==> config.mk <==
export PLATFORM = asap7
export DESIGN_NAME = pipelined_ctrl_stage
export DESIGN_NICKNAME = d
export VERILOG_FILES = /design/src/rtl/ctrl_pkg.sv /design/src/rtl/ctrl_decoder.sv /design/src/rtl/pipelined_ctrl_stage.sv
export SDC_FILE = /design/constraint.sdc
export NUM_CORES = 1
export LEC_CHECK = 0
export ABC_AREA = 1
export CELL_PAD_IN_SITES_DETAIL_PLACEMENT = 2
export CELL_PAD_IN_SITES_GLOBAL_PLACEMENT = 2
export CORE_MARGIN = 3
export CORE_UTILIZATION = 34
export CORNER = BC
export CTS_CLUSTER_SIZE = 12
export DETAILED_ROUTE_END_ITERATION = 10
export DONT_BUFFER_PORTS = 1
export PLACE_DENSITY_LB_ADDON = 0.1
export SLEW_MARGIN = 5
export SYNTH_ARGS = -nofsm -noshare
export SYNTH_HDL_FRONTEND = slang
export SYNTH_SLANG_ARGS = --single-unit
==> constraint.sdc <==
# times in ps, capacitances in fF
create_clock -name clk -period 200 [get_ports clk]
set_clock_uncertainty 10 [all_clocks]
set_input_delay 50 -clock clk [delete_from_list [all_inputs] [get_ports clk]]
set_output_delay 50 -clock clk [all_outputs]
set_load 5 [all_outputs]
==> src/rtl/ctrl_pkg.sv <==
// ctrl_pkg: shared definitions for the RV32 ID/EX control stage.
//   - opcode constants, ALU control codes, multi-cycle latency defaults
//   - ctrl_bundle_t: decoded control bundle carried across ID/EX
//   - muldiv_state_t: occupancy state of EX for multi-cycle MUL/DIV
package ctrl_pkg;

    localparam int unsigned ALU_CTRL_W  = 5;
    localparam int unsigned MUL_LAT_DEF = 3;
    localparam int unsigned DIV_LAT_DEF = 33;
    localparam int unsigned CNT_W_DEF   = 6;

    localparam logic [6:0] OP_R      = 7'b0110011;
    localparam logic [6:0] OP_IALU   = 7'b0010011;
    localparam logic [6:0] OP_LOAD   = 7'b0000011;
    localparam logic [6:0] OP_STORE  = 7'b0100011;
    localparam logic [6:0] OP_BRANCH = 7'b1100011;
    localparam logic [6:0] OP_JAL    = 7'b1101111;
    localparam logic [6:0] OP_JALR   = 7'b1100111;
    localparam logic [6:0] OP_LUI    = 7'b0110111;
    localparam logic [6:0] OP_AUIPC  = 7'b0010111;

    localparam logic [6:0] F7_BASE = 7'b0000000;
    localparam logic [6:0] F7_ALT  = 7'b0100000;
    localparam logic [6:0] F7_MULDIV = 7'b0000001;

    localparam logic [ALU_CTRL_W-1:0] ALU_ADD   = ALU_CTRL_W'(0);
    localparam logic [ALU_CTRL_W-1:0] ALU_SUB   = ALU_CTRL_W'(1);
    localparam logic [ALU_CTRL_W-1:0] ALU_AND   = ALU_CTRL_W'(2);
    localparam logic [ALU_CTRL_W-1:0] ALU_OR    = ALU_CTRL_W'(3);
    localparam logic [ALU_CTRL_W-1:0] ALU_XOR   = ALU_CTRL_W'(4);
    localparam logic [ALU_CTRL_W-1:0] ALU_SLL   = ALU_CTRL_W'(5);
    localparam logic [ALU_CTRL_W-1:0] ALU_SRL   = ALU_CTRL_W'(6);
    localparam logic [ALU_CTRL_W-1:0] ALU_SRA   = ALU_CTRL_W'(7);
    localparam logic [ALU_CTRL_W-1:0] ALU_SLT   = ALU_CTRL_W'(8);
    localparam logic [ALU_CTRL_W-1:0] ALU_SLTU  = ALU_CTRL_W'(9);
    localparam logic [ALU_CTRL_W-1:0] ALU_PASSB = ALU_CTRL_W'(10);
    // MUL..REMU occupy 16..23; the low three bits are funct3
    localparam logic [ALU_CTRL_W-1:0] ALU_MUL   = ALU_CTRL_W'(16);

    typedef struct packed {
        logic                  reg_write;
        logic                  alu_src;
        logic                  mem_write;
        logic                  mem_read;
        logic                  mem_to_reg;
        logic                  branch;
        logic                  jump;
        logic                  jalr;
        logic                  auipc;
        logic [ALU_CTRL_W-1:0] alu_control;
        logic                  illegal;
    } ctrl_bundle_t;

    typedef enum logic {
        ST_IDLE = 1'b0,
        ST_BUSY = 1'b1
    } muldiv_state_t;

endpackage

==> src/rtl/ctrl_decoder.sv <==
// ctrl_decoder: purely combinational RV32I(+M) control decode.
//   in : opcode[6:0], funct3[2:0], funct7[6:0]
//   out: ctrl (ctrl_bundle_t); is_mul / is_div only when RV32M_EN is defined
// Undecodable encodings yield an all-zero bundle with illegal=1.
module ctrl_decoder
    import ctrl_pkg::*;
(
    input  logic [6:0]   opcode,
    input  logic [2:0]   funct3,
    input  logic [6:0]   funct7,
`ifdef RV32M_EN
    output logic         is_mul,
    output logic         is_div,
`endif
    output ctrl_bundle_t ctrl
);

    logic bad;
    logic mul_c;
    logic div_c;

    // Field decode; any undefined combination raises bad and is scrubbed below
    always_comb begin
        ctrl  = '0;
        bad   = 1'b0;
        mul_c = 1'b0;
        div_c = 1'b0;
        unique case (opcode)
            OP_R: begin
                ctrl.reg_write = 1'b1;
                if (funct7 == F7_BASE) begin
                    unique case (funct3)
                        3'b000:  ctrl.alu_control = ALU_ADD;
                        3'b001:  ctrl.alu_control = ALU_SLL;
                        3'b010:  ctrl.alu_control = ALU_SLT;
                        3'b011:  ctrl.alu_control = ALU_SLTU;
                        3'b100:  ctrl.alu_control = ALU_XOR;
                        3'b101:  ctrl.alu_control = ALU_SRL;
                        3'b110:  ctrl.alu_control = ALU_OR;
                        default: ctrl.alu_control = ALU_AND;
                    endcase
                end else if (funct7 == F7_ALT && funct3 == 3'b000) begin
                    ctrl.alu_control = ALU_SUB;
                end else if (funct7 == F7_ALT && funct3 == 3'b101) begin
                    ctrl.alu_control = ALU_SRA;
`ifdef RV32M_EN
                end else if (funct7 == F7_MULDIV) begin
                    ctrl.alu_control = ALU_MUL | ALU_CTRL_W'(funct3);
                    mul_c = ~funct3[2];
                    div_c = funct3[2];
`endif
                end else begin
                    bad = 1'b1;
                end
            end
            OP_IALU: begin
                ctrl.reg_write = 1'b1;
                ctrl.alu_src   = 1'b1;
                unique case (funct3)
                    3'b000: ctrl.alu_control = ALU_ADD;
                    3'b010: ctrl.alu_control = ALU_SLT;
                    3'b011: ctrl.alu_control = ALU_SLTU;
                    3'b100: ctrl.alu_control = ALU_XOR;
                    3'b110: ctrl.alu_control = ALU_OR;
                    3'b111: ctrl.alu_control = ALU_AND;
                    3'b001: begin
                        ctrl.alu_control = ALU_SLL;
                        bad = (funct7 != F7_BASE);
                    end
                    default: begin
                        // SRLI/SRAI: only funct7[5] may be set
                        ctrl.alu_control = funct7[5] ? ALU_SRA : ALU_SRL;
                        bad = ({funct7[6], funct7[4:0]} != 6'b0);
                    end
                endcase
            end
            OP_LOAD: begin
                ctrl.reg_write  = 1'b1;
                ctrl.alu_src    = 1'b1;
                ctrl.mem_read   = 1'b1;
                ctrl.mem_to_reg = 1'b1;
                bad = (funct3 == 3'b011) || (funct3 == 3'b110) || (funct3 == 3'b111);
            end
            OP_STORE: begin
                ctrl.alu_src   = 1'b1;
                ctrl.mem_write = 1'b1;
                bad = funct3[2] || (funct3 == 3'b011);
            end
            OP_BRANCH: begin
                // operands are compared by subtraction
                ctrl.branch      = 1'b1;
                ctrl.alu_control = ALU_SUB;
                bad = (funct3 == 3'b010) || (funct3 == 3'b011);
            end
            OP_JAL: begin
                ctrl.reg_write = 1'b1;
                ctrl.jump      = 1'b1;
            end
            OP_JALR: begin
                ctrl.reg_write = 1'b1;
                ctrl.alu_src   = 1'b1;
                ctrl.jump      = 1'b1;
                ctrl.jalr      = 1'b1;
                bad = (funct3 != 3'b000);
            end
            OP_LUI: begin
                ctrl.reg_write   = 1'b1;
                ctrl.alu_src     = 1'b1;
                ctrl.alu_control = ALU_PASSB;
            end
            OP_AUIPC: begin
                ctrl.reg_write = 1'b1;
                ctrl.alu_src   = 1'b1;
                ctrl.auipc     = 1'b1;
            end
            default: bad = 1'b1;
        endcase
        if (bad) begin
            ctrl         = '0;
            ctrl.illegal = 1'b1;
            mul_c        = 1'b0;
            div_c        = 1'b0;
        end
    end

`ifdef RV32M_EN
    assign is_mul = mul_c;
    assign is_div = div_c;
`endif

endmodule

==> src/rtl/pipelined_ctrl_stage.sv <==
// pipelined_ctrl_stage: ID decode + ID/EX control register with stall/flush,
// plus multi-cycle MUL/DIV occupancy sequencing of EX.
//   in : clk, rst (async, active high), id_valid, opcode, funct3, funct7, stall, flush
//   out: ex_valid, ex_* controls, ex_alu_control, ex_illegal (registered),
//        muldiv_busy (registered), id_stall_req (combinational)
// Macro RV32M_EN enables the M extension decode and the BUSY sequencer;
// without it muldiv_busy and id_stall_req are tied low.
module pipelined_ctrl_stage
    import ctrl_pkg::*;
#(
    parameter int unsigned MUL_LAT = MUL_LAT_DEF,
    parameter int unsigned DIV_LAT = DIV_LAT_DEF,
    parameter int unsigned CNT_W   = CNT_W_DEF
) (
    input  logic                  clk,
    input  logic                  rst,
    input  logic                  id_valid,
    input  logic [6:0]            opcode,
    input  logic [2:0]            funct3,
    input  logic [6:0]            funct7,
    input  logic                  stall,
    input  logic                  flush,
    output logic                  ex_valid,
    output logic                  ex_reg_write,
    output logic                  ex_alu_src,
    output logic                  ex_mem_write,
    output logic                  ex_mem_read,
    output logic                  ex_mem_to_reg,
    output logic                  ex_branch,
    output logic                  ex_jump,
    output logic                  ex_jalr,
    output logic                  ex_auipc,
    output logic [ALU_CTRL_W-1:0] ex_alu_control,
    output logic                  ex_illegal,
    output logic                  muldiv_busy,
    output logic                  id_stall_req
);

    localparam int unsigned LAT_MAX = (MUL_LAT > DIV_LAT) ? MUL_LAT : DIV_LAT;

    // Reject latency settings the counter cannot represent
    if (MUL_LAT < 1 || DIV_LAT < 1 || (2 ** CNT_W) <= LAT_MAX) begin : g_bad_lat
        $error("pipelined_ctrl_stage: invalid MUL_LAT/DIV_LAT/CNT_W");
    end

    ctrl_bundle_t dec;
    ctrl_bundle_t ex_ctrl;

    assign ex_reg_write   = ex_ctrl.reg_write;
    assign ex_alu_src     = ex_ctrl.alu_src;
    assign ex_mem_write   = ex_ctrl.mem_write;
    assign ex_mem_read    = ex_ctrl.mem_read;
    assign ex_mem_to_reg  = ex_ctrl.mem_to_reg;
    assign ex_branch      = ex_ctrl.branch;
    assign ex_jump        = ex_ctrl.jump;
    assign ex_jalr        = ex_ctrl.jalr;
    assign ex_auipc       = ex_ctrl.auipc;
    assign ex_alu_control = ex_ctrl.alu_control;
    assign ex_illegal     = ex_ctrl.illegal;

`ifdef RV32M_EN
    localparam logic [CNT_W-1:0] MUL_CNT_INIT = CNT_W'(MUL_LAT - 1);
    localparam logic [CNT_W-1:0] DIV_CNT_INIT = CNT_W'(DIV_LAT - 1);

    logic          is_mul;
    logic          is_div;
    muldiv_state_t state;
    logic [CNT_W-1:0] cnt;
    logic          flush_pending;
    logic          hold_busy_c;
    logic          flush_eff_c;
    logic          capture_c;
    logic          long_op_c;

    ctrl_decoder u_dec (
        .opcode (opcode),
        .funct3 (funct3),
        .funct7 (funct7),
        .is_mul (is_mul),
        .is_div (is_div),
        .ctrl   (dec)
    );

    // BUSY with cycles still to run: EX frozen, ID held
    assign hold_busy_c = (state == ST_BUSY) && (cnt != '0);
    // flush_pending is only ever set while BUSY and replays on exit
    assign flush_eff_c = flush | flush_pending;
    assign capture_c   = !flush_eff_c && !stall && id_valid;
    assign long_op_c   = capture_c && ((is_mul && (MUL_LAT > 1)) || (is_div && (DIV_LAT > 1)));

    assign id_stall_req = hold_busy_c || ((state == ST_IDLE) && long_op_c);

    // ID/EX register and MUL/DIV occupancy FSM
    always_ff @(posedge clk or posedge rst) begin
        if (rst) begin
            state         <= ST_IDLE;
            cnt           <= '0;
            flush_pending <= 1'b0;
            muldiv_busy   <= 1'b0;
            ex_valid      <= 1'b0;
            ex_ctrl       <= '0;
        end else if (hold_busy_c) begin
            cnt <= cnt - CNT_W'(1);
            if (flush) begin
                flush_pending <= 1'b1;
            end
        end else begin
            // IDLE, or BUSY finishing this cycle: normal capture rules
            state         <= ST_IDLE;
            flush_pending <= 1'b0;
            muldiv_busy   <= 1'b0;
            if (flush_eff_c || (!stall && !id_valid)) begin
                ex_valid <= 1'b0;
                ex_ctrl  <= '0;
            end else if (!stall) begin
                ex_valid <= 1'b1;
                ex_ctrl  <= dec;
                if (long_op_c) begin
                    state       <= ST_BUSY;
                    cnt         <= is_div ? DIV_CNT_INIT : MUL_CNT_INIT;
                    muldiv_busy <= 1'b1;
                end
            end
        end
    end
`else
    ctrl_decoder u_dec (
        .opcode (opcode),
        .funct3 (funct3),
        .funct7 (funct7),
        .ctrl   (dec)
    );

    assign muldiv_busy  = 1'b0;
    assign id_stall_req = 1'b0;

    // ID/EX register: flush beats stall, stall holds, invalid ID inserts a bubble
    always_ff @(posedge clk or posedge rst) begin
        if (rst) begin
            ex_valid <= 1'b0;
            ex_ctrl  <= '0;
        end else if (flush || (!stall && !id_valid)) begin
            ex_valid <= 1'b0;
            ex_ctrl  <= '0;
        end else if (!stall) begin
            ex_valid <= 1'b1;
            ex_ctrl  <= dec;
        end
    end
`endif

endmodule

==> asap7_excerpts/config.mk <==
# Excerpt of asap7/config.mk
# The design's config.mk overrides what is set with ?=.
export DONT_USE_CELLS          = *x1p*_ASAP7* *xp*_ASAP7*
export DONT_USE_CELLS          += SDF* ICG*
export IO_PLACER_H             ?= M4
export IO_PLACER_V             ?= M5
export PLACE_DENSITY ?= 0.60
export MIN_ROUTING_LAYER       ?= M2
export MIN_CLK_ROUTING_LAYER   ?= M4
export MAX_ROUTING_LAYER       ?= M7
==> asap7_excerpts/tech.lef <==
# Excerpt of asap7/lef/asap7_tech_1x_201209.lef
LAYER M2
  TYPE ROUTING ;
  DIRECTION HORIZONTAL ;
  WIDTH 0.018 ;
  PITCH 0.045 0.036 ;
END M2
LAYER M3
  TYPE ROUTING ;
  DIRECTION VERTICAL ;
  PITCH 0.036 ;
  WIDTH 0.018 ;
END M3
LAYER M4
  TYPE ROUTING ;
  DIRECTION HORIZONTAL ;
  PITCH 0.048 ;
  WIDTH 0.024 ;
END M4
LAYER M5
  TYPE ROUTING ;
  DIRECTION VERTICAL ;
  PITCH 0.048 ;
  WIDTH 0.024 ;
END M5
LAYER M6
  TYPE ROUTING ;
  DIRECTION HORIZONTAL ;
  PITCH 0.064 ;
  WIDTH 0.032 ;
END M6
LAYER M7
  TYPE ROUTING ;
  DIRECTION VERTICAL ;
  PITCH 0.064 ;
  WIDTH 0.032 ;
  TYPE ROUTING ;
  DIRECTION VERTICAL ;
END M7
# Excerpt of asap7/lef/asap7sc7p5t_28_R_1x_220121a.lef
SITE asap7sc7p5t
  CLASS CORE ;
  SIZE 0.054 BY 0.270 ;
END asap7sc7p5t
==> asap7_excerpts/setRC.tcl <==
# Excerpt of asap7/setRC.tcl
# Resistance in kohm and capacitance in fF, per um of wire. Final timing uses extracted values instead.
set_layer_rc -layer M2 -resistance 4.62311E-02 -capacitance 1.84542E-01
set_layer_rc -layer M3 -resistance 3.63251E-02 -capacitance 1.53955E-01
set_layer_rc -layer M4 -resistance 2.03083E-02 -capacitance 1.89434E-01
set_layer_rc -layer M5 -resistance 1.93005E-02 -capacitance 1.71593E-01
set_layer_rc -layer M6 -resistance 1.18619E-02 -capacitance 1.76146E-01
set_layer_rc -layer M7 -resistance 1.25311E-02 -capacitance 1.47030E-01
set_wire_rc -signal -resistance 3.23151E-02 -capacitance 1.73323E-01
set_wire_rc -clock -resistance 5.13971E-02 -capacitance 1.44549E-01
==> asap7_excerpts/cells.lib <==
/* Parts of the Liberty data used for synthesis and timing (excerpt, values as in the source). It
   holds, for a selection of cell families, the type with the most total area after synthesis of the
   first run. It also covers part of the worst setup path after layout of the first run. Delay
   tables are given for some arcs of that path, cut to the rows and columns near its slews and
   loads. All files have the units and conditions of the first. Other cells, attributes and tables
   are omitted. */
/* asap7/lib/NLDM/asap7sc7p5t_INVBUF_RVT_FF_nldm_220122.lib.gz */
library (asap7sc7p5t_INVBUF_RVT_FF_nldm_211120) {
  delay_model : table_lookup;
  capacitive_load_unit (1,ff);
  leakage_power_unit : "1pW";
  time_unit : "1ps";
  voltage_unit : "1V";
  nom_temperature : 0;
  nom_voltage : 0.77;
  operating_conditions (PVT_0P77V_0C) {
    process : 1;
    temperature : 0;
    voltage : 0.77;
  }
  lu_table_template (delay_template_7x7_x1) {
    variable_1 : input_net_transition;
    variable_2 : total_output_net_capacitance;
  }
  cell (INVx3_ASAP7_75t_R) {
    area : 0.0729;
    pin (Y) {
      direction : output;
      function : "!A";
      timing () {
        related_pin : "A";
        timing_sense : negative_unate;
        timing_type : combinational;
        cell_fall (delay_template_7x7_x1) {
          index_1 ("5, 10");
          index_2 ("2.88, 5.76, 11.52");
          values ( \
            "5.15738, 7.41293, 11.901", \
            "6.47355, 8.99894, 13.435" \
          );
        }
      }
    }
    pin (A) {
      direction : input;
      capacitance : 1.95945;
    }
  }
}
/* asap7/lib/NLDM/asap7sc7p5t_OA_RVT_FF_nldm_211120.lib.gz */
library (asap7sc7p5t_OA_RVT_FF_nldm_211120) {
  lu_table_template (delay_template_7x7_x1) {
    variable_1 : input_net_transition;
    variable_2 : total_output_net_capacitance;
  }
  cell (OAI21x1_ASAP7_75t_R) {
    area : 0.11664;
    leakage_power () {
      value : 91.5746;
    }
    pin (Y) {
      direction : output;
      function : "(!A1 * !A2) + (!B)";
      timing () {
        related_pin : "A1";
        timing_sense : negative_unate;
        timing_type : combinational;
        cell_rise (delay_template_7x7_x1) {
          index_1 ("20, 40");
          index_2 ("0.72, 1.44, 2.88");
          values ( \
            "11.6419, 13.9745, 17.9575", \
            "15.0582, 18.0923, 23.2044" \
          );
        }
      }
    }
    pin (A1) {
      direction : input;
      capacitance : 1.23921;
    }
    pin (A2) {
      direction : input;
      capacitance : 1.07892;
    }
    pin (B) {
      direction : input;
      capacitance : 1.37889;
    }
  }
}
/* asap7/lib/NLDM/asap7sc7p5t_SIMPLE_RVT_FF_nldm_211120.lib.gz */
library (asap7sc7p5t_SIMPLE_RVT_FF_nldm_250407) {
  lu_table_template (delay_template_7x7) {
    variable_1 : input_net_transition;
    variable_2 : total_output_net_capacitance;
  }
  cell (NAND2x1_ASAP7_75t_R) {
    area : 0.08748;
    cell_leakage_power : 73.0228;
    leakage_power () {
      value : 73.0228;
    }
    pin (Y) {
      direction : output;
      function : "(!A) + (!B)";
    }
    pin (A) {
      direction : input;
      capacitance : 1.07898;
    }
    pin (B) {
      direction : input;
      capacitance : 1.08055;
    }
  }
  cell (NAND2x2_ASAP7_75t_R) {
    area : 0.1458;
    pin (Y) {
      direction : output;
      function : "(!A) + (!B)";
      timing () {
        related_pin : "B";
        timing_sense : negative_unate;
        timing_type : combinational;
        cell_rise (delay_template_7x7) {
          index_1 ("10, 20");
          index_2 ("1.44, 2.88, 5.76");
          values ( \
            "7.92297, 10.0419, 14.0515", \
            "10.1703, 12.9648, 17.418" \
          );
        }
      }
    }
    pin (A) {
      direction : input;
      capacitance : 2.09909;
    }
    pin (B) {
      direction : input;
      capacitance : 2.22176;
    }
  }
  cell (NOR2x1_ASAP7_75t_R) {
    area : 0.08748;
    pin (Y) {
      direction : output;
      function : "(!A * !B)";
      timing () {
        related_pin : "A";
        timing_sense : negative_unate;
        timing_type : combinational;
        cell_rise (delay_template_7x7) {
          index_1 ("10, 20, 40");
          index_2 ("2.88, 5.76");
          values ( \
            "13.8263, 21.2394", \
            "16.2116, 23.694", \
            "19.708, 28.227" \
          );
        }
      }
    }
    pin (A) {
      direction : input;
      capacitance : 1.08944;
    }
    pin (B) {
      direction : input;
      capacitance : 1.10419;
    }
  }
}
/* asap7/lib/NLDM/asap7sc7p5t_SEQ_RVT_FF_nldm_220123.lib */
library (asap7sc7p5t_SEQ_RVT_FF_nldm_220123) {
  cell (DFFASRHQNx1_ASAP7_75t_R) {
    area : 0.37908;
    leakage_power () {
      value : 190.671;
    }
    pin (QN) {
      direction : output;
      function : "IQN";
    }
    pin (CLK) {
      direction : input;
      capacitance : 0.503152;
    }
    pin (D) {
      direction : input;
      capacitance : 0.623429;
    }
    pin (RESETN) {
      direction : input;
      capacitance : 0.802909;
    }
    pin (SETN) {
      direction : input;
      capacitance : 1.16446;
    }
    ff (IQN,IQNN) {
      clear : "!SETN";
      clocked_on : "CLK";
      next_state : "!D";
      preset : "!RESETN";
    }
  }
}
* The excerpt's cells in the synthesized netlist of the first run
Cells by type:
- DFFASRHQNx1 | count 14, area 5.307 µm²
- NAND2x1 | count 26, area 2.274 µm²
- OAI21x1 | count 18, area 2.100 µm²
- NOR2x1 | count 19, area 1.662 µm²
- NAND2x2 | count 5, area 0.729 µm²
- INVx3 | count 2, area 0.146 µm²
- types not in the excerpt (23) | count 92, area 7.990 µm²
- all cells | count 176, area 20.208 µm²

* Slew, load and delay along the final worst setup path of the first run
With extracted wires. A load is pins plus wire; the timer also models wire resistance, so a delay can differ from the table's value at that load.
Launch: kind input to register, arrival at the input port 50.0 ps
Arc by arc:
- INVx3 | timing arc A to Y, edge in and out rise to fall, wire delay to the input 0.3 ps, slew at the input 0.8 ps, fanout 4, output load 5.35 fF, cell delay 5.6 ps
- NAND2x2 | timing arc B to Y, edge in and out fall to rise, wire delay to the input 0.5 ps, slew at the input 10.2 ps, fanout 2, output load 3.59 fF, cell delay 11.0 ps
- NOR2x1 | timing arc B to Y, edge in and out rise to fall, wire delay to the input 0.3 ps, slew at the input 15.3 ps, fanout 4, output load 4.43 fF, cell delay 17.6 ps
- NAND2x1 | timing arc A to Y, edge in and out fall to rise, wire delay to the input 0.5 ps, slew at the input 26.7 ps, fanout 5, output load 4.95 fF, cell delay 26.3 ps
- NOR3x1 | timing arc B to Y, edge in and out rise to fall, wire delay to the input 0.7 ps, slew at the input 37.8 ps, fanout 1, output load 1.14 fF, cell delay 17.1 ps
- NOR2x1 | timing arc A to Y, edge in and out fall to rise, wire delay to the input 0.0 ps, slew at the input 17.4 ps, fanout 2, output load 3.89 fF, cell delay 18.0 ps
- NAND2x2 | timing arc B to Y, edge in and out rise to fall, wire delay to the input 0.4 ps, slew at the input 27.1 ps, fanout 5, output load 6.17 fF, cell delay 15.5 ps
- OAI21x1 | timing arc A1 to Y, edge in and out fall to rise, wire delay to the input 0.8 ps, slew at the input 21.7 ps, fanout 1, output load 0.90 fF, cell delay 12.5 ps
At the end point: arrival time 177.1 ps, data required time 206.5 ps, slack 29.4 ps

==> summary.md, run 1 <==
* run status: finished clean
* clock buffer depth: 2
* Fmax achieved: 5.86 GHz
* post-route DRC violation count: 0
* total number of vias: 1394
* synthesized cell area: 20.2 um2
* post-synthesis area per instance: 0.115 um2
* Critical Path Sink Type: flip-flop
* Worst Hold Slack: 13.2 ps
* maximum capacitance violations: 0
* width of the chip: 13.7 um
* FFs w/ async S/R, synth: 100%
* crit path time final: 171 ps
* Tightest Hold Check Type: in2async
* most instantiated cells after synthesis: INVx1_ASAP7_75t_R (31), NAND2x1_ASAP7_75t_R (26), NOR2x1_ASAP7_75t_R (19)
* sequential power share: 36.3%
* antenna violation net count after detailed routing: 0
* total inserted antenna cells: 0
* nets@finish: 223
* CTS hold repair buffers: 0
* sum of internal, switching and leakage power: 0.173 mW
* minimum setup slack in the final design: 29.4 ps
* wire length of the first global-routing pass: 831 um
* via count of the first global-routing pass: 1544
* die boundary height: 13.7 um
* # setup viols final: 0
* count of standard-cell rows: 27
* pin count of the biggest net entering global routing: 15
* power density over cell area: 7500 nW/um2
* cell internal pwr: 0.101 mW
* count of endpoints failing hold in the final timing report: 0
* cell with the most instances after synthesis: INVx1_ASAP7_75t_R
* area enclosed by the die boundary: 188 um2
* Max Slew Vio Count: 0
* cell type with the largest total area after synthesis: DFFASRHQNx1_ASAP7_75t_R
* fraction of post-synthesis cell area in the top cell type by area: 26.3%
* final global-route overflow total: 0
* category of the worst setup path launch point: primary input
* hpwl dp: 480 um
* I/O pins: 40
* number of cells upsized or downsized after cts: 0
* CTS root buffer: BUFx2_ASAP7_75t_R
* gate count after technology mapping: 176
* sequential share of the synthesized area: 26.3%
* Clock Latency Late Sink: 30 ps
* post-synthesis cell type count: 29
* final core utilization: 41.3%
* TritonCTS clock tree: done
* number of buffers added for setup after CTS: 0
* Required @ worst endpoint: 206 ps
* Initial Utilization: 36.2%
* total number of H-tree levels: 1
* relative slew slack: 73.4%
* count of warnings emitted by yosys: 1
* Combinational Power Share: 33.5%
* number of synthesized register bits: 14
* global placement routability congestion: 0.527
* TritonCTS Sinks: 14
* number of DRC markers after the initial detailed-route iteration: 22
* data arrival time of the worst path: 177 ps
* aggregate negative setup slack: 0 ps
* P_leak: 11.6 nW
* Via-to-Cell Ratio: 5.51
* layout overhead on the synthesized area: 14.4%
* largest fanout on the critical path: 5
* Worst Path Class, Setup: in2reg
* setup repair after global routing missed its margin: no
* fraction of final layout cells with drive strength greater than 1: 19.1%
* CORE AREA: 55.9 um2
* DP Worst Slack: -4.21 ps
* total routed wirelength: 516 um
* total of buffers placed on input and output ports: 0
* Peak supply drop: 1.25 mV
* Slew @ Worst Pin: 85.2 ps
* reported net switching power: 0.0727 mW
* Most used DFF post-synth: DFFASRHQNx1_ASAP7_75t_R
* Num CTS Buffers: 3
* largest cells by area after synthesis: DFFASRHQNx1_ASAP7_75t_R (26%), NAND2x1_ASAP7_75t_R (11%), OAI21x1_ASAP7_75t_R (10%)
* Avg WL per Cell: 2.04 um
* overall routing resource usage: 3.41%
* final critical-path share of the clock period: 85.3%
* proportion of power drawn by the clock network: 30.2%
* Clock transition at path regs: 18 ps
* Switching Share: 42.0%
* detailed-routing iteration count for the pre-antenna-repair pass: 2
## layer usage
metal / part of all wire [%] / up-vias / routed length (um) / track usage (%)
M6: 0 / 0 / 0 / 0
M2: 34 / 716 / 176 / 6.07
M4: 11 / 31 / 56 / 2.02
M1: - / 576 / - / -
M5: 7.8 / 0 / 40 / 1.63
M7: 0 / - / 0 / 0
M3: 47 / 71 / 243 / 6.91
## cell usage in the layout, fill, tap and decap left out, drive strengths merged
cell,count
NAND3,5
AND4,1
TIELO,3
INV,38
XOR2,1
NAND2,31
OR2,1
BUF,14
NOR3,5
AOI211,1
NOR2,24
DFFASRHQN,14
OAI22,1
OR4,2
OA21,2
AO21,8
AND3,7
OAI21,18
AOI21,5
AO32,1
AO22,1
AND2,2
TIEHI,14
## power by group through the flow
stage	Combinational [mW]	Clock, mW	Sequential (mW)
final	0.0580	0.0522	0.0630
after floorplan	0.0534	0	0.0646
after CTS	0.0584	0.0532	0.0630
after detailed placement	0.0583	0	0.0647
after global routing	0.0615	0.0550	0.0630
after global placement	0.0574	0	0.0647
## cells by family after synthesis
| family | share of synthesized area, % |
|---|---|
| other | 0.433 |
| XOR/XNOR | 0.794 |
| AO/OA/AOI/OAI | 20.6 |
| flip-flops | 26.3 |
| AND/OR/NAND/NOR | 40.5 |
| buffers and inverters | 11.4 |
## path summary, 6_finish.rpt
kind,startpoint,to,slack [ps],cells past startpoint
max,opcode[6],ex_alu_control[2],29,8
min,rst,ex_jalr,13,1
max reg2reg,ex_illegal,ex_illegal,76,3
min reg2reg,ex_alu_src,ex_alu_src,31,1
max in group asynchronous,rst,ex_alu_control[2],151,1
min in group clk,stall,ex_jump,20,2
## worst max-delay path, cell delays in order
cell	delay, ps
INVx3_ASAP7_75t_R	6
NAND2x2_ASAP7_75t_R	11
NOR2x1_ASAP7_75t_R	18
NAND2x1_ASAP7_75t_R	26
NOR3x1_ASAP7_75t_R	17
NOR2x1_ASAP7_75t_R	18
NAND2x2_ASAP7_75t_R	15
OAI21x1_ASAP7_75t_R	13
## final cells by class
cell class	instances	area, um2
fillers	390	32.8
multi-input cells	116	12.5
flip-flops and latches	14	5.31
inverters	38	1.79
well taps	54	1.57
repair buffers	11	0.962
tie cells	17	0.744
clock buffers	3	0.219
## flip-flops by register name (all words and copies together) (netlist names)
name and count:
ex_mem_read 1, ex_valid 1, ex_alu_control 4, ex_jump 1, ex_branch 1, ex_reg_write 1
ex_jalr 1, ex_alu_src 1, ex_mem_write 1, ex_auipc 1, ex_illegal 1
## per-stage QoR
step / instance area (um2) / cells
finish: 23.1 / 253
CTS: 23.1 / 253
global placement: 22.9 / 250
floorplan: 20.9 / 191
global route: 23.1 / 253
detailed placement: 22.9 / 250
No activity file was read; power rests on OpenSTA's default activity.
==> inputs of run 2 (changes only) <==
--- a/config.mk
+++ b/config.mk
@@ -9,8 +9,9 @@
 export CELL_PAD_IN_SITES_DETAIL_PLACEMENT = 2
 export CELL_PAD_IN_SITES_GLOBAL_PLACEMENT = 2
 export CORE_MARGIN = 3
-export CORE_UTILIZATION = 34
+export CORE_UTILIZATION = 35
 export CORNER = BC
+export CTS_BUF_LIST = BUFx4_ASAP7_75t_R BUFx8_ASAP7_75t_R
 export CTS_CLUSTER_SIZE = 12
 export DETAILED_ROUTE_END_ITERATION = 10
 export DONT_BUFFER_PORTS = 1
==> run 2 against run 1 <==
Net effect:
- global-route usage is 0.14 points lower
- die area down 1.6%
- first-iteration DRC count down 55%
- final cell count rose by 0.40%
- worst setup slack got worse by 4.1 ps
- register-to-register slack improved by 3 ps
- clock-buffer cell count grew 1
- critical path depth shrank 7
- via count down 1.9%
- clock power up 77%
- critical path type is now reg2out
- critical endpoint is now ex_mem_read
- largest power group is now the clock network
- highest routed layer unchanged
==> summary.md, run 2 (synthesis gave the netlist of run 1 again) <==
* width of the chip: 13.6 um
* Combinational Power Share: 27.0%
* endpoint of the worst register-to-register path: ex_illegal
* CTS root buffer: BUFx4_ASAP7_75t_R
* Required @ worst endpoint: 140 ps
* Clock transition at path regs: 13 ps
* DP Worst Slack: -4.21 ps
* reported net switching power: 0.0747 mW
* count of standard-cell rows: 27
* layout overhead on the synthesized area: 15.7%
* dominant delay contributor by cell family on the critical path: flip-flops
* CP bufs+invs: 1
* I/O pins: 40
* number of buffers added for setup after CTS: 0
* total inserted antenna cells: 0
* area enclosed by the die boundary: 185 um2
* Clock Latency Late Sink: 36 ps
* commonest non-fill, non-tap cells in the layout: INVx1_ASAP7_75t_R (31), NAND2x1_ASAP7_75t_R (26), NOR2x1_ASAP7_75t_R (19), OAI21x1_ASAP7_75t_R (18)
* proportion of power drawn by the clock network: 43.4%
* relative slew slack: 74.0%
* pin count of the biggest net entering global routing: 15
* TritonCTS Sinks: 14
* number of cells upsized or downsized after cts: 0
* detailed-routing iteration count for the pre-antenna-repair pass: 3
* antenna violation net count after detailed routing: 0
* Post-Layout Inst Area: 23.4 um2
* power density over cell area: 9120 nW/um2
* wire length of the first global-routing pass: 762 um
* fraction of final layout cells with drive strength greater than 1: 19.5%
* # setup viols final: 0
* clock buffer depth: 2
* Reg-to-Reg Start: ex_illegal
* worst reg2reg path depth: 3
* most common library cell in the layout ignoring fill and taps: INVx1_ASAP7_75t_R
* Critical Path Slowest Stage Cell: DFFASRHQNx1_ASAP7_75t_R
* TritonCTS clock tree: done
* total of buffers placed on input and output ports: 0
* count of endpoints failing hold in the final timing report: 0
* total routed wire length on the M2 layer: 177 um
* Peak supply drop: 1.41 mV
* hpwl dp: 462 um
* category of the worst setup path launch point: flip-flop
* Max Slew Vio Count: 0
* run status: finished clean
* CORE AREA: 55.1 um2
* crit path time final: 175 ps
* routed length on M4: 42 um
* Avg WL per Cell: 1.93 um
* data arrival time of the worst path: 115 ps
* list of cells traversed by the critical path: INVx1
* Largest stage delay, worst path: 40 ps
* R2R Setup Slk: 79 ps
* overall routing resource usage: 3.27%
* sequential power share: 29.6%
* total number of H-tree levels: 1
* area after detailed placement: 22.9 um2
* CTS hold repair buffers: 0
* nets@finish: 223
* sum of internal, switching and leakage power: 0.213 mW
* final global-route overflow total: 0
* Switching Share: 35.0%
* cell internal pwr: 0.139 mW
* Slew @ Worst Pin: 83.3 ps
* Critical Path Sink Type: primary output
* Fmax achieved: 5.72 GHz
* maximum capacitance violations: 0
* Worst Path Class, Setup: reg2out
* Num CTS Buffers: 3
* setup repair after global routing missed its margin: no
* final core utilization: 42.4%
* die boundary height: 13.6 um
* number of flip-flops in the largest register: 4
* Worst Hold Slack: 7.46 ps
* Tightest Hold Check Type: in2async
* P_leak: 11.9 nW
* minimum setup slack in the final design: 25.2 ps
* M3 routed WL: 226 um
* total routed wirelength: 489 um
* Initial Utilization: 36.7%
* post-route DRC violation count: 0
* global placement routability congestion: 0.517
* Via-to-Cell Ratio: 5.39
* total number of vias: 1368
* largest fanout on the critical path: 3
* final critical-path share of the clock period: 87.4%
* via count of the first global-routing pass: 1497
* number of DRC markers after the initial detailed-route iteration: 10
## run 2: worst max path at each step
stage                start                end  slack (ps)  depth (start not counted)
2_1_floorplan    funct3[2]         ex_illegal          -3                          9
4_1_cts        ex_mem_read        ex_mem_read          24                          1
3_3_place_gp     opcode[6]  ex_alu_control[2]        -0.4                          8
6_report       ex_mem_read        ex_mem_read          25                          1
3_5_place_dp     opcode[6]  ex_alu_control[2]          -4                          8
5_1_grt        ex_mem_read        ex_mem_read          21                          1
## run 2: through the flow
stage	cells	TNS (ps)
floorplan	191	-3.20
global placement	250	-0.877
detailed placement	250	-20.8
CTS	254	0
global route	254	0
finish	254	0
## run 2: area by class of cell
cell class	count	area, um2
tie cells	17	0.744
inverters	38	1.79
multi-input cells	116	12.5
well taps	54	1.57
flip-flops and latches	14	5.31
repair buffers	11	0.962
fillers	380	31.7
clock buffers	4	0.481
## run 2: metal layers
metal / vias to the layer above / global-route usage [%] / part of all wire (%)
M7: - / 0 / 0
M6: 0 / 0 / 0
M5: 0 / 1.77 / 8.6
M4: 26 / 1.35 / 8.6
M3: 52 / 6.60 / 46
M2: 713 / 6.21 / 36
M1: 577 / - / -
## run 2: power by group through the flow
stage                     Combinational [mW]  Clock [mW]  Sequential [mW]
after floorplan                       0.0534           0           0.0646
after global routing                  0.0613      0.0962           0.0633
after CTS                             0.0583      0.0936           0.0632
after global placement                0.0574           0           0.0647
final                                 0.0575      0.0926           0.0632
after detailed placement              0.0582           0           0.0647
